File: config.mk
export PLATFORM = asap7
export DESIGN_NAME = alu_control_sequencer
export DESIGN_NICKNAME = d
export VERILOG_FILES = /design/src/rtl/alu_control_sequencer.sv
export SDC_FILE = /design/constraint.sdc
export NUM_CORES = 1
export LEC_CHECK = 0
export BUFFER_PORTS_ARGS = -buffer_cell BUFx2_ASAP7_75t_R
export CORE_UTILIZATION = 47
export CORNER = TC
export CTS_BUF_LIST = BUFx8_ASAP7_75t_R
export DETAILED_ROUTE_END_ITERATION = 7
export GPL_TIMING_DRIVEN = 0
export PLACE_DENSITY = 0.85
export SYNTH_ARGS = -nofsm -noshare
export SYNTH_HDL_FRONTEND = slang
export SYNTH_SLANG_ARGS = --single-unit
File: constraint.sdc
# times in ps, capacitances in fF
create_clock -name clock -period 276 [get_ports clock]
set_input_delay 27.6 -clock clock [delete_from_list [all_inputs] [get_ports clock]]
set_output_delay 27.6 -clock clock [all_outputs]
set_load 1 [all_outputs]
File: src/rtl/alu_control_sequencer.sv
// Hardwired fetch/execute sequencer for register-register ALU, unary
// and multiply/divide instructions on the Phase 1 datapath.
module alu_control_sequencer (
  input  logic        clock,
  input  logic        clear,
  input  logic        run,
  input  logic [31:0] IR,
  output logic        PCout,
  output logic        PCin,
  output logic        IncPC,
  output logic        MARin,
  output logic        Read,
  output logic        MDRin,
  output logic        MDRout,
  output logic        IRin,
  output logic        Yin,
  output logic        Zlowin,
  output logic        Zhighin,
  output logic        Zlowout,
  output logic        Zhighout,
  output logic        HIin,
  output logic        LOin,
  output logic [3:0]  ALUop,
  output logic        ALU_MUL,
  output logic        ALU_DIV,
  output logic [15:0] Rin,
  output logic [15:0] Rout,
  output logic        busy,
  output logic        done,
  output logic        illegal
);

  typedef enum logic [3:0] {
    S_IDLE, S_T0, S_T1, S_T2, S_T3,
    S_T4, S_T5, S_T6, S_FAULT
  } state_t;

  state_t r_state;

  logic [4:0]  w_op;
  logic [15:0] w_ra_sel;
  logic [15:0] w_rb_sel;
  logic [15:0] w_rc_sel;
  logic [3:0]  w_aluop;
  logic        w_alu;
  logic        w_unary;
  logic        w_mul;
  logic        w_div;
  logic        w_muldiv;
  logic        w_last;
  logic        w_unused;

  assign w_op     = IR[31:27];
  assign w_ra_sel = 16'h0001 << IR[26:23];
  assign w_rb_sel = 16'h0001 << IR[22:19];
  assign w_rc_sel = 16'h0001 << IR[18:15];
  assign w_unused = ^IR[14:0];

  always_comb begin
    w_aluop = 4'd0;
    w_alu   = 1'b0;
    w_unary = 1'b0;
    w_mul   = 1'b0;
    w_div   = 1'b0;
    case (w_op)
      5'b00011: begin w_alu = 1'b1; w_aluop = 4'd0; end
      5'b00100: begin w_alu = 1'b1; w_aluop = 4'd1; end
      5'b00101: begin w_alu = 1'b1; w_aluop = 4'd2; end
      5'b00110: begin w_alu = 1'b1; w_aluop = 4'd3; end
      5'b00111: begin w_alu = 1'b1; w_aluop = 4'd4; end
      5'b01000: begin w_alu = 1'b1; w_aluop = 4'd5; end
      5'b01001: begin w_alu = 1'b1; w_aluop = 4'd6; end
      5'b01010: begin w_alu = 1'b1; w_aluop = 4'd7; end
      5'b01011: begin w_alu = 1'b1; w_aluop = 4'd8; end
      5'b10010: begin w_unary = 1'b1; w_aluop = 4'd9; end
      5'b10001: begin w_unary = 1'b1; w_aluop = 4'd10; end
      5'b01111: w_mul = 1'b1;
      5'b10000: w_div = 1'b1;
      default: ;
    endcase
  end

  assign w_muldiv = w_mul | w_div;
  assign w_last   = (r_state == S_T4 && w_unary) ||
                    (r_state == S_T5 && w_alu) ||
                    (r_state == S_T6 && w_muldiv);

  // An opcode that stops matching its class mid-execute also faults.
  always_ff @(posedge clock) begin
    if (clear) begin
      r_state <= S_IDLE;
    end else if (w_last) begin
      r_state <= run ? S_T0 : S_IDLE;
    end else begin
      unique case (r_state)
        S_IDLE:  r_state <= run ? S_T0 : S_IDLE;
        S_T0:    r_state <= S_T1;
        S_T1:    r_state <= S_T2;
        S_T2:    r_state <= S_T3;
        S_T3:    r_state <= (w_alu | w_unary | w_muldiv) ? S_T4 : S_FAULT;
        S_T4:    r_state <= (w_alu | w_muldiv) ? S_T5 : S_FAULT;
        S_T5:    r_state <= w_muldiv ? S_T6 : S_FAULT;
        S_T6:    r_state <= S_FAULT;
        S_FAULT: r_state <= S_FAULT;
        default: r_state <= S_IDLE;
      endcase
    end
  end

  always_comb begin
    PCout    = 1'b0;
    PCin     = 1'b0;
    IncPC    = 1'b0;
    MARin    = 1'b0;
    Read     = 1'b0;
    MDRin    = 1'b0;
    MDRout   = 1'b0;
    IRin     = 1'b0;
    Yin      = 1'b0;
    Zlowin   = 1'b0;
    Zhighin  = 1'b0;
    Zlowout  = 1'b0;
    Zhighout = 1'b0;
    HIin     = 1'b0;
    LOin     = 1'b0;
    ALUop    = 4'd0;
    ALU_MUL  = 1'b0;
    ALU_DIV  = 1'b0;
    Rin      = 16'h0000;
    Rout     = 16'h0000;
    unique case (r_state)
      S_T0: begin
        PCout  = 1'b1;
        MARin  = 1'b1;
        IncPC  = 1'b1;
        Zlowin = 1'b1;
      end
      S_T1: begin
        Zlowout = 1'b1;
        PCin    = 1'b1;
        Read    = 1'b1;
        MDRin   = 1'b1;
      end
      S_T2: begin
        MDRout = 1'b1;
        IRin   = 1'b1;
      end
      S_T3: begin
        if (w_alu) begin
          Rout = w_rb_sel;
          Yin  = 1'b1;
        end else if (w_unary) begin
          Rout   = w_rb_sel;
          ALUop  = w_aluop;
          Zlowin = 1'b1;
        end else if (w_muldiv) begin
          Rout = w_ra_sel;
          Yin  = 1'b1;
        end
      end
      S_T4: begin
        if (w_alu) begin
          Rout   = w_rc_sel;
          ALUop  = w_aluop;
          Zlowin = 1'b1;
        end else if (w_unary) begin
          Zlowout = 1'b1;
          Rin     = w_ra_sel;
        end else if (w_muldiv) begin
          Rout    = w_rb_sel;
          ALU_MUL = w_mul;
          ALU_DIV = w_div;
          Zlowin  = 1'b1;
          Zhighin = 1'b1;
        end
      end
      S_T5: begin
        if (w_alu) begin
          Zlowout = 1'b1;
          Rin     = w_ra_sel;
        end else if (w_muldiv) begin
          Zlowout = 1'b1;
          LOin    = 1'b1;
        end
      end
      S_T6: begin
        if (w_muldiv) begin
          Zhighout = 1'b1;
          HIin     = 1'b1;
        end
      end
      default: ;
    endcase
  end

  assign done    = w_last;
  assign busy    = (r_state != S_IDLE) && (r_state != S_FAULT);
  assign illegal = (r_state == S_FAULT);

endmodule
==> flow_metrics.py, run 1 <==
metrics = {
    "setup_path": {
        "crit_family": "compound AO/OA/AOI/OAI gates",
        "crit_path_max_fanout": 7,
        "worstPathRequired_ps": 248,
        "r2r_start": "r_state[0]$_SDFF_PP0_",
        "crit_path_max_incr_delay_ps": 56,
        "crit_top_cell": "BUFx3",
        "crit_buf_inv": 3,
        "start_kind": "flip-flop",
        "end_kind": "output pin",
        "reg2regPathDepth": 7,
        "r2r_setup_slack_ps": 13,
        "crit_type": "reg -> out",
        "reg2reg_to": "r_state[1]$_SDFF_PP0_",
        "cp.arrival_ps": 289,
        "worstPathCellList": "BUFx3 -> AND4x1 -> BUFx3 -> OA211x2 -> AO32x1 -> AO21x2 -> BUFx3",
        "cp_slowest_cell": "DFFHQNx1",
    },
    "logic_synthesis": {
        "yosysTopAreaCell": "AND3x1",
        "ys_top_cells_by_area": "AND3x1, AND4x1, AND2x2",
        "yosys_warnings": 1,
        "netlist_instances": 193,
        "synth_most_common_cell": "AND3x1",
        "synthDistinctLibCells": 29,
        "yosys.area.top_type_share": 0.1511,
        "synth_seq_cells": 4,
        "syn-num-nets": 228,
        "ys_async_sr_fraction": 0,
        "yosysSeqAreaShare": 0.06107,
        "synthTopCellsByCount": "AND3x1, INVx1, AND2x2",
        "syn_area_um2": 19.10,
        "synth_ff_type": "DFFHQNx1",
        "avgSynthCellArea_um2": 0.09896,
    },
    "cells_and_area": {
        "antenna_cells": 0,
        "final_core_util": 0.6971,
        "area_growth_pct": 43.20,
        "drive_gt1_frac": 0.6074,
        "largest_reg_flops": 4,
        "reg.largest.list": "r_state (4)",
        "layout.nets": 307,
        "top_register": "r_state",
    },
    "die": {
        "io_pins": 91,
        "die_w_um": 8.374,
        "core-area_um2": 39.23,
        "die_area_um2": 70.12,
        "dieHeight_um": 8.374,
        "start_util": 0.4868,
        "row_count": 23,
    },
    "timing": {
        "period_minus_slack_ps": 316.9,
        "fin_hold_ws_ps": 13.38,
        "finalWorstSetupSlack_ps": -40.87,
        "rsz0062_at_grt": "yes",
        "slew_violations": 0,
        "skew_ps": 0.5599,
        "tightest_slew_ps": 62.31,
        "hold_viol_final": 0,
        "setup_viol": 39,
        "slew_headroom": 0.8053,
        "max_freq_mhz": 3156,
        "period_share": 1.148,
    },
    "global_routing": {
        "grt_pass1_vias": 1934,
        "grt_max_degree": 11,
        "grt_usage": 0.08559,
        "grt_pass1_wl_um": 799,
        "overflow": 0,
    },
    "run_status": {
        "status": "finished, violations left",
        "violations": "negative setup slack",
    },
    "clocking": {
        "clock-sinks": 4,
        "clockRootBuffer": "BUFx8",
        "clockBufferDepth": 2,
        "hold_buffers": 0,
        "clkSlewWorstSetupHoldPaths_ps": 9,
        "cts_tree": "done",
        "numCtsBuffers": 3,
        "cts_max_level": 1,
        "clock_latency_ps": 40,
    },
    "worst_hold_path": {
        "min_path_cells": 3,
        "hp-class": "in -> reg",
        "min_to": "r_state[0]$_SDFF_PP0_",
        "worstHoldStart": "clear",
    },
    "detailed_routing": {
        "drt_iter0_drc": 83,
        "ant_nets": 0,
        "drc": 0,
        "routed_via_density": 6.854,
        "dr.pass1.iters": 2,
        "via_count": 2166,
        "totalWireLength_um": 517,
        "wl_per_cell_um": 1.636,
    },
    "power_and_ir_drop": {
        "p_per_area_nw_per_um2": 4418,
        "vdd_drop_max_uv": 1224,
        "power_leakage_nw": 33.11,
    },
    "job": {
        "max-cap-violations": 0,
    },
    "placement": {
        "finalWeightedCongestion": 0.4966,
        "portBuffers": 66,
        "post-dp-hpwl_um": 406.9,
    },
}
[worst reg2reg max path: cells and delay by family, from the launching register on]
kind / cells / stage delay (ps)
compound gates: 2 / 76
buf+inv: 3 / 71
flops: 1 / 57
simple gates: 2 / 54
[worst max path at each step]
stage                           from        to  slack (ps)  cells after the start
2_1_floorplan  r_state[0]$_SDFF_PP0_  Rout[12]           7                      6
3_3_place_gp   r_state[0]$_SDFF_PP0_  Rout[12]         -29                      7
3_5_place_dp   r_state[0]$_SDFF_PP0_  Rout[12]         -31                      7
4_1_cts        r_state[0]$_SDFF_PP0_  Rout[12]         -40                      7
5_1_grt        r_state[2]$_SDFF_PP0_  Rout[14]         -48                      8
6_report       r_state[0]$_SDFF_PP0_  Rout[13]         -41                      7
[layout by cell type, fill, tap and decap left out, drive strengths merged]
master / synthesis / final
OAI22: 1 / 1
NOR3: 1 / 1
AOI21: 2 / 2
XOR2: 2 / 2
DFFHQN: 4 / 4
AND2: 17 / 17
NOR2: 10 / 10
AND3: 33 / 33
OR4: 1 / 1
OA21: 6 / 6
AND4: 15 / 15
NAND2: 1 / 1
OR2: 6 / 6
INV: 21 / 21
AO222: 6 / 6
BUF: 24 / 101
AND5: 2 / 2
AO221: 2 / 2
OR3: 3 / 3
AO21: 14 / 14
OA211: 9 / 9
AO22: 3 / 3
AO32: 10 / 10
[layout make-up]
| class | instances | area (um^2) |
|---|---|---|
| Multi-Input combinational cell | 144 | 15.09 |
| Fill cell | 247 | 11.88 |
| Timing Repair Buffer | 74 | 5.832 |
| Buffer | 24 | 2.435 |
| Tap cell | 46 | 1.341 |
| Sequential cell | 4 | 1.166 |
| Inverter | 21 | 0.9623 |
| Clock buffer | 3 | 0.5249 |
[layer usage]
metal  wire length (um)  up-vias  GRT usage
M1                    -      869          -
M2                  181     1075     0.1903
M3                  250      171     0.1710
M4                   53       51    0.02238
M5                   32        0    0.03240
M6                    0        0          0
M7                    0        -          0
[logic make-up after synthesis]
| group | Yosys count | synth area share |
|---|---|---|
| AND/OR/NAND/NOR | 89 | 0.4298 |
| AO/OA/AOI/OAI | 53 | 0.3313 |
| buffers and inverters | 45 | 0.1603 |
| flip-flops | 4 | 0.06107 |
| XOR/XNOR | 2 | 0.01756 |
[repair_timing]
item                                    CTS  global route
setup buffers                             5             3
pin swaps                                 8             6
endpoints found under the setup margin   42            39
gates resized for setup                  13            21
[per-stage QoR]
stage | total power [mW] | TNS, ps | cells | setup WS [ps] | area (um^2)
after detailed placement | 0.07263 | -415.7 | 305 | -31.02 | 25.25
after floorplan | 0.05936 | 0 | 193 | 7.060 | 19.10
after global routing | 0.1249 | -1534 | 316 | -47.58 | 27.35
final | 0.1208 | -1289 | 316 | -40.87 | 27.35
after global placement | 0.07215 | -371.0 | 305 | -29.31 | 25.25
after CTS | 0.1193 | -972.2 | 313 | -39.67 | 26.58
[power breakdown]
part | switching [mW] | internal [mW] | total [mW]
sequential | 0.00109 | 0.0192 | 0.0203
combinational | 0.0287 | 0.0275 | 0.0562
clock | 0.00786 | 0.0365 | 0.0444
total | 0.0376 | 0.0832 | 0.121
No activity file was read; power rests on OpenSTA's default activity.
==> run 2, diff against run 1 <==
--- a/config.mk
+++ b/config.mk
@@ -5,13 +5,14 @@
 export SDC_FILE = /design/constraint.sdc
 export NUM_CORES = 1
 export LEC_CHECK = 0
+export ABC_AREA = 1
 export BUFFER_PORTS_ARGS = -buffer_cell BUFx2_ASAP7_75t_R
-export CORE_UTILIZATION = 47
+export CORE_UTILIZATION = 52
 export CORNER = TC
 export CTS_BUF_LIST = BUFx8_ASAP7_75t_R
 export DETAILED_ROUTE_END_ITERATION = 7
 export GPL_TIMING_DRIVEN = 0
-export PLACE_DENSITY = 0.85
+export PLACE_DENSITY = 0.84
 export SYNTH_ARGS = -nofsm -noshare
 export SYNTH_HDL_FRONTEND = slang
 export SYNTH_SLANG_ARGS = --single-unit
==> run 2 against run 1 <==
- core utilization increased by 4.7 points
- count of clock-buffer cells in the layout unchanged
- the run still ends with negative setup slack unresolved
- clock power about the same
- largest power group unchanged
- setup slack got worse by 8.1 ps
- sequential cell count unchanged
- non-clock buffer count increased by 17
- critical path type unchanged
- die area increased by 29%
==> flow_metrics.py, run 2 <==
metrics = {
    "timing": {
        "slew_headroom": 0.6909,
        "period_share": 1.178,
        "max_freq_mhz": 3077,
        "slew_violations": 0,
        "tns_ps": -1571,
        "tightest_slew_ps": 98.90,
        "skew_ps": 0.4882,
        "period_minus_slack_ps": 325.0,
        "rsz0062_at_grt": "yes",
        "setup_viol": 42,
        "finalWorstSetupSlack_ps": -49.00,
        "hold_viol_final": 0,
    },
    "setup_path": {
        "end_kind": "output pin",
        "worstPathRequired_ps": 248,
        "crit_type": "reg -> out",
        "cp_slowest_cell": "DFFHQNx2",
        "crit_path_max_fanout": 8,
        "worstPathCellList": "INVx3 -> NAND2x2 -> NOR2x2 -> INVx2 -> AOI21x1 -> NOR2x2 -> AOI21x1 -> NAND2x1 -> NAND2x2 -> BUFx3",
        "crit_path_max_incr_delay_ps": 73,
        "cp.arrival_ps": 297,
        "start_kind": "flip-flop",
    },
    "detailed_routing": {
        "wl_m2_um": 223,
        "routed_via_density": 5.935,
        "wl_per_cell_um": 1.539,
        "via_count": 2576,
        "drt_iter0_drc": 8,
        "wl_m4_um": 68,
        "ant_nets": 0,
        "totalWireLength_um": 668,
        "drc": 0,
        "m3_length_um": 344,
        "dr.pass1.iters": 3,
    },
    "cells_and_area": {
        "final_common_cell": "BUFx2",
        "reg.largest.list": "r_state (4)",
        "layout_common_cells": "BUFx2, NAND2x1, BUFx3",
        "largest_reg_flops": 4,
        "antenna_cells": 0,
        "drive_gt1_frac": 0.5079,
        "layout.nets": 417,
        "fillers": 295,
        "final_core_util": 0.7437,
        "area_growth_pct": 37.18,
        "top_register": "r_state",
        "design_area_um2": 40.40,
    },
    "logic_synthesis": {
        "avgSynthCellArea_um2": 0.1052,
        "synth_seq_cells": 4,
        "synth_most_common_cell": "NAND2x1",
        "yosys_warnings": 1,
        "netlist_instances": 280,
        "synth_ff_type": "DFFHQNx1",
        "ys_top_cells_by_area": "NAND2x1, NOR2x2, AOI21x1",
        "syn-num-nets": 315,
        "synthTopCellsByCount": "NAND2x1, AOI21x1, INVx1",
        "yosysSeqAreaShare": 0.03960,
        "yosysTopAreaCell": "NAND2x1",
        "synthDistinctLibCells": 30,
        "yosys.area.top_type_share": 0.1634,
        "ys_async_sr_fraction": 0,
        "syn_area_um2": 29.45,
    },
    "clocking": {
        "numCtsBuffers": 3,
        "clock-sinks": 4,
        "clockRootBuffer": "BUFx8",
        "clockBufferDepth": 2,
        "cts_tree": "done",
        "clkSlewWorstSetupHoldPaths_ps": 9,
        "cts_max_level": 1,
        "clock_latency_ps": 40,
    },
    "placement": {
        "post-dp-hpwl_um": 535.4,
        "portBuffers": 66,
        "place_area_um2": 35.85,
        "finalWeightedCongestion": 0.5386,
    },
    "global_routing": {
        "grt_max_degree": 11,
        "grt_pass1_wl_mm": 1.098,
        "grt_pass1_vias": 2636,
        "overflow": 0,
        "grt_usage": 0.09128,
    },
    "die": {
        "die_area_um2": 90.73,
        "start_util": 0.5421,
        "io_pins": 91,
        "core-area_um2": 54.33,
        "die_w_um": 9.525,
        "dieHeight_um": 9.525,
        "row_count": 27,
    },
    "job": {
        "max-cap-violations": 0,
    },
    "run_status": {
        "status": "finished, violations left",
        "violations": "negative setup slack",
    },
    "power_and_ir_drop": {
        "power_leakage_nw": 45.54,
        "finalPower_uw": 141.8,
        "p_per_area_nw_per_um2": 3510,
        "vdd_drop_max_uv": 881.5,
    },
    "worst_hold_path": {
        "hp-class": "in -> reg",
    },
}
==> run 2: critical path: cells and delay by family (launching register included) <==
kind | cells | cell delay (ps)
AO/OA/AOI/OAI | 2 | 46
buffers and inverters | 3 | 46
flip-flops | 1 | 73
AND/OR/NAND/NOR | 5 | 88
==> run 2: cell families after synthesis <==
family	count (synthesis)	synth area share
simple gates	178	0.6559
buf+inv	54	0.1282
compound gates	43	0.1708
flops	4	0.03960
xor+xnor	1	0.005446
==> run 2: final timing paths <==
kind,end,start,depth (start not counted),slack [ps]
setup reg to reg,r_state[1]$_SDFF_PP0_,r_state[2]$_SDFF_PP0_,10,-7
setup / recovery,Rout[6],r_state[2]$_SDFF_PP0_,10,-49
hold reg to reg,r_state[1]$_SDFF_PP0_,r_state[3]$_SDFF_PP0_,6,127
hold / removal,r_state[0]$_SDFF_PP0_,run,3,10
==> run 2: report_power, final <==
part	leakage (nW)	switching [mW]	internal [mW]
Combinational	43.9	0.0455	0.0312
Clock	0.716	0.00789	0.0365
Sequential	0.943	0.00147	0.0192
Total	45.5	0.0549	0.0869
==> run 2: layer usage <==
| metal | vias up | global-route usage | part of all wire |
|---|---|---|---|
| M2 | 1318 | 0.1866 | 0.33 |
| M1 | 1084 | - | - |
| M7 | - | 0 | 0 |
| M4 | 34 | 0.02756 | 0.10 |
| M6 | 0 | 0 | 0 |
| M3 | 140 | 0.1997 | 0.51 |
| M5 | 0 | 0.02399 | 0.046 |
==> run 2: repair_timing <==
item | 4_1_cts | 5_1_grt
gates cloned | 2 | 0
pin swaps | 25 | 13
resized for setup | 39 | 5
hold endpoints to repair | 1 | 0
hold buffers | 1 | 0
setup endpoints to repair | 41 | 44
setup buffers | 21 | 7
==> run 2: layout make-up <==
class                           instances  area (um^2)  share of cell area
Buffer                                 18        2.027             0.05016
Clock buffer                            3       0.5249             0.01299
Inverter                               36        1.895             0.04691
Multi-Input combinational cell        222        24.92              0.6167
Sequential cell                         4        1.181             0.02923
Tap cell                               54        1.575             0.03898
Timing Repair Buffer                   97        8.281              0.2050
==> run 2: metrics by stage <==
stage / setup WS, ps / std cells / hold slack (ps)
finish: -49.00 / 434 / 9.790
detailed placement: -42.75 / 400 / 42.52
CTS: -47.67 / 427 / 10.06
floorplan: -3.884 / 280 / 22.31
global placement: -39.20 / 400 / 42.10
global route: -59.92 / 434 / 11.35
==> run 3, diff against run 2 <==
--- a/config.mk
+++ b/config.mk
@@ -12,7 +12,7 @@
 export CTS_BUF_LIST = BUFx8_ASAP7_75t_R
 export DETAILED_ROUTE_END_ITERATION = 7
 export GPL_TIMING_DRIVEN = 0
-export PLACE_DENSITY = 0.84
+export PLACE_DENSITY_LB_ADDON = 0.15
 export SYNTH_ARGS = -nofsm -noshare
 export SYNTH_HDL_FRONTEND = slang
 export SYNTH_SLANG_ARGS = --single-unit
==> run 3 against run 2 <==
- power is 1.9% higher
- first-iteration DRC count is 25% higher
- die area stayed put
- sequential cell count stayed put
- final area is 2.7% higher
- fmax is 1.6% lower
- non-clock buffer count is 1 higher
- wire length is 5.7% higher
- the run still ends with negative setup slack unresolved
- highest routed layer unchanged
==> flow_metrics.py, run 3 (synthesis gave the netlist of run 2 again) <==
metrics = {
    "placement": {
        "finalWeightedCongestion": 0.5319,
        "post-dp-hpwl_um": 525.9,
        "dp.cells": 400,
        "portBuffers": 66,
        "place_area_um2": 35.85,
    },
    "detailed_routing": {
        "drc": 0,
        "m3_length_um": 385,
        "wl_m4_um": 66,
        "drt_iter0_drc": 10,
        "totalWireLength_um": 706,
        "via_count": 2652,
        "dr.pass1.iters": 3,
        "wl_per_cell_um": 1.623,
        "wl_m2_um": 228,
        "ant_nets": 0,
        "routed_via_density": 6.097,
    },
    "timing": {
        "hold_viol_final": 0,
        "setup_viol": 47,
        "tns_ps": -1763,
        "max_freq_mhz": 3027,
        "tightest_slew_ps": 99.45,
        "finalWorstSetupSlack_ps": -54.38,
        "period_share": 1.197,
        "skew_ps": 0.5999,
        "slew_violations": 0,
        "slew_headroom": 0.6892,
        "rsz0062_at_grt": "yes",
        "fin_hold_ws_ps": 9.015,
        "period_minus_slack_ps": 330.4,
    },
    "setup_path": {
        "worstPathRequired_ps": 248,
        "worstPathCellList": "NOR2x2 -> NAND2x2 -> INVx3 -> AND2x2 -> NOR2x2 -> AOI21x1 -> NAND2x1 -> NAND2x2 -> BUFx3",
        "crit_path_max_fanout": 8,
        "cp_slowest_cell": "DFFHQNx2",
        "crit_type": "reg -> out",
        "cp.arrival_ps": 303,
        "crit_buf_inv": 2,
        "crit_family": "simple AND/OR/NAND/NOR gates",
        "crit_path_max_incr_delay_ps": 68,
        "end_kind": "output pin",
        "start_kind": "flip-flop",
    },
    "clocking": {
        "cts_max_level": 1,
        "clockBufferDepth": 2,
        "clkSlewWorstSetupHoldPaths_ps": 9,
        "clock_latency_ps": 40,
        "clock-sinks": 4,
        "clockRootBuffer": "BUFx8",
        "numCtsBuffers": 3,
        "cts_tree": "done",
    },
    "die": {
        "io_pins": 91,
        "core-area_um2": 54.33,
        "die_area_um2": 90.73,
        "row_count": 27,
        "dieHeight_um": 9.525,
        "start_util": 0.5421,
        "die_w_um": 9.525,
    },
    "cells_and_area": {
        "top_register": "r_state",
        "design_area_um2": 41.49,
        "layout.nets": 418,
        "antenna_cells": 0,
        "area_growth_pct": 40.89,
        "instances_no_fill": 435,
        "final_common_cell": "BUFx3",
        "final_core_util": 0.7638,
        "largest_reg_flops": 4,
        "layout_common_cells": "BUFx3, NAND2x1, BUFx2",
        "drive_gt1_frac": 0.5144,
        "reg.largest.list": "r_state (4)",
    },
    "power_and_ir_drop": {
        "vdd_drop_max_uv": 1602,
        "p_per_area_nw_per_um2": 3484,
        "power_leakage_nw": 48.82,
    },
    "global_routing": {
        "grt_max_degree": 11,
        "grt_pass1_vias": 2575,
        "overflow": 0,
        "grt_pass1_wl_mm": 1.093,
        "grt_usage": 0.09055,
    },
    "job": {
        "max-cap-violations": 0,
    },
    "run_status": {
        "status": "finished, violations left",
        "violations": "negative setup slack",
    },
    "worst_hold_path": {
        "hp-class": "in -> reg",
    },
}
run 3: worst paths after layout:
kind                    startpoint               endpoint  slack (ps)  cells past startpoint
min reg2reg  r_state[3]$_SDFF_PP0_  r_state[2]$_SDFF_PP0_         114                      6
max reg2reg  r_state[1]$_SDFF_PP0_  r_state[3]$_SDFF_PP0_          -6                     11
max          r_state[2]$_SDFF_PP0_                Rout[4]         -54                      9
min                            run  r_state[0]$_SDFF_PP0_           9                      3
run 3: per-stage QoR:
| step | total power, mW | setup slack [ps] |
|---|---|---|
| 2_1_floorplan | 0.07419 | -3.884 |
| 3_3_place_gp | 0.08819 | -40.53 |
| 3_5_place_dp | 0.08862 | -42.33 |
| 4_1_cts | 0.1392 | -54.48 |
| 5_1_grt | 0.1491 | -66.01 |
| 6_report | 0.1446 | -54.38 |
run 3: final cells by class:
| class | instances | area [um^2] |
|---|---|---|
| clock buffer | 3 | 0.5249 |
| sequential | 4 | 1.181 |
| tap | 54 | 1.575 |
| fill | 307 | 12.83 |
| inverter | 36 | 1.866 |
| multi-input combinational | 222 | 25.17 |
| buffer | 18 | 2.041 |
| timing repair buffer | 98 | 9.142 |
run 3: report_power, final:
group / switching [mW] / internal, mW
clock: 0.00820 / 0.0365
combinational: 0.0467 / 0.0326
sequential: 0.00131 / 0.0192
run 3: layer usage:
layer	vias to the layer above	global-route usage	part of all wire
M3	139	0.1994	0.55
M6	0	0	0
M7	-	0	0
M5	0	0.01727	0.037
M4	35	0.03307	0.093
M1	1086	-	-
M2	1392	0.1841	0.32
run 3: repair_timing:
item | 4_1_cts | 5_1_grt
pin swaps | 28 | 23
hold buffers | 1 | 0
cloned | 1 | 0
endpoints found under the setup margin | 40 | 43
hold endpoints to repair | 1 | 0
setup buffers | 20 | 13
gates resized for setup | 47 | 35
run 3: worst reg2reg max path: cells and delay by family (launching register included):
family          cells  stage delay (ps)
compound gates      1               19
buf+inv             5              113
flops               1               63
simple gates        5               74
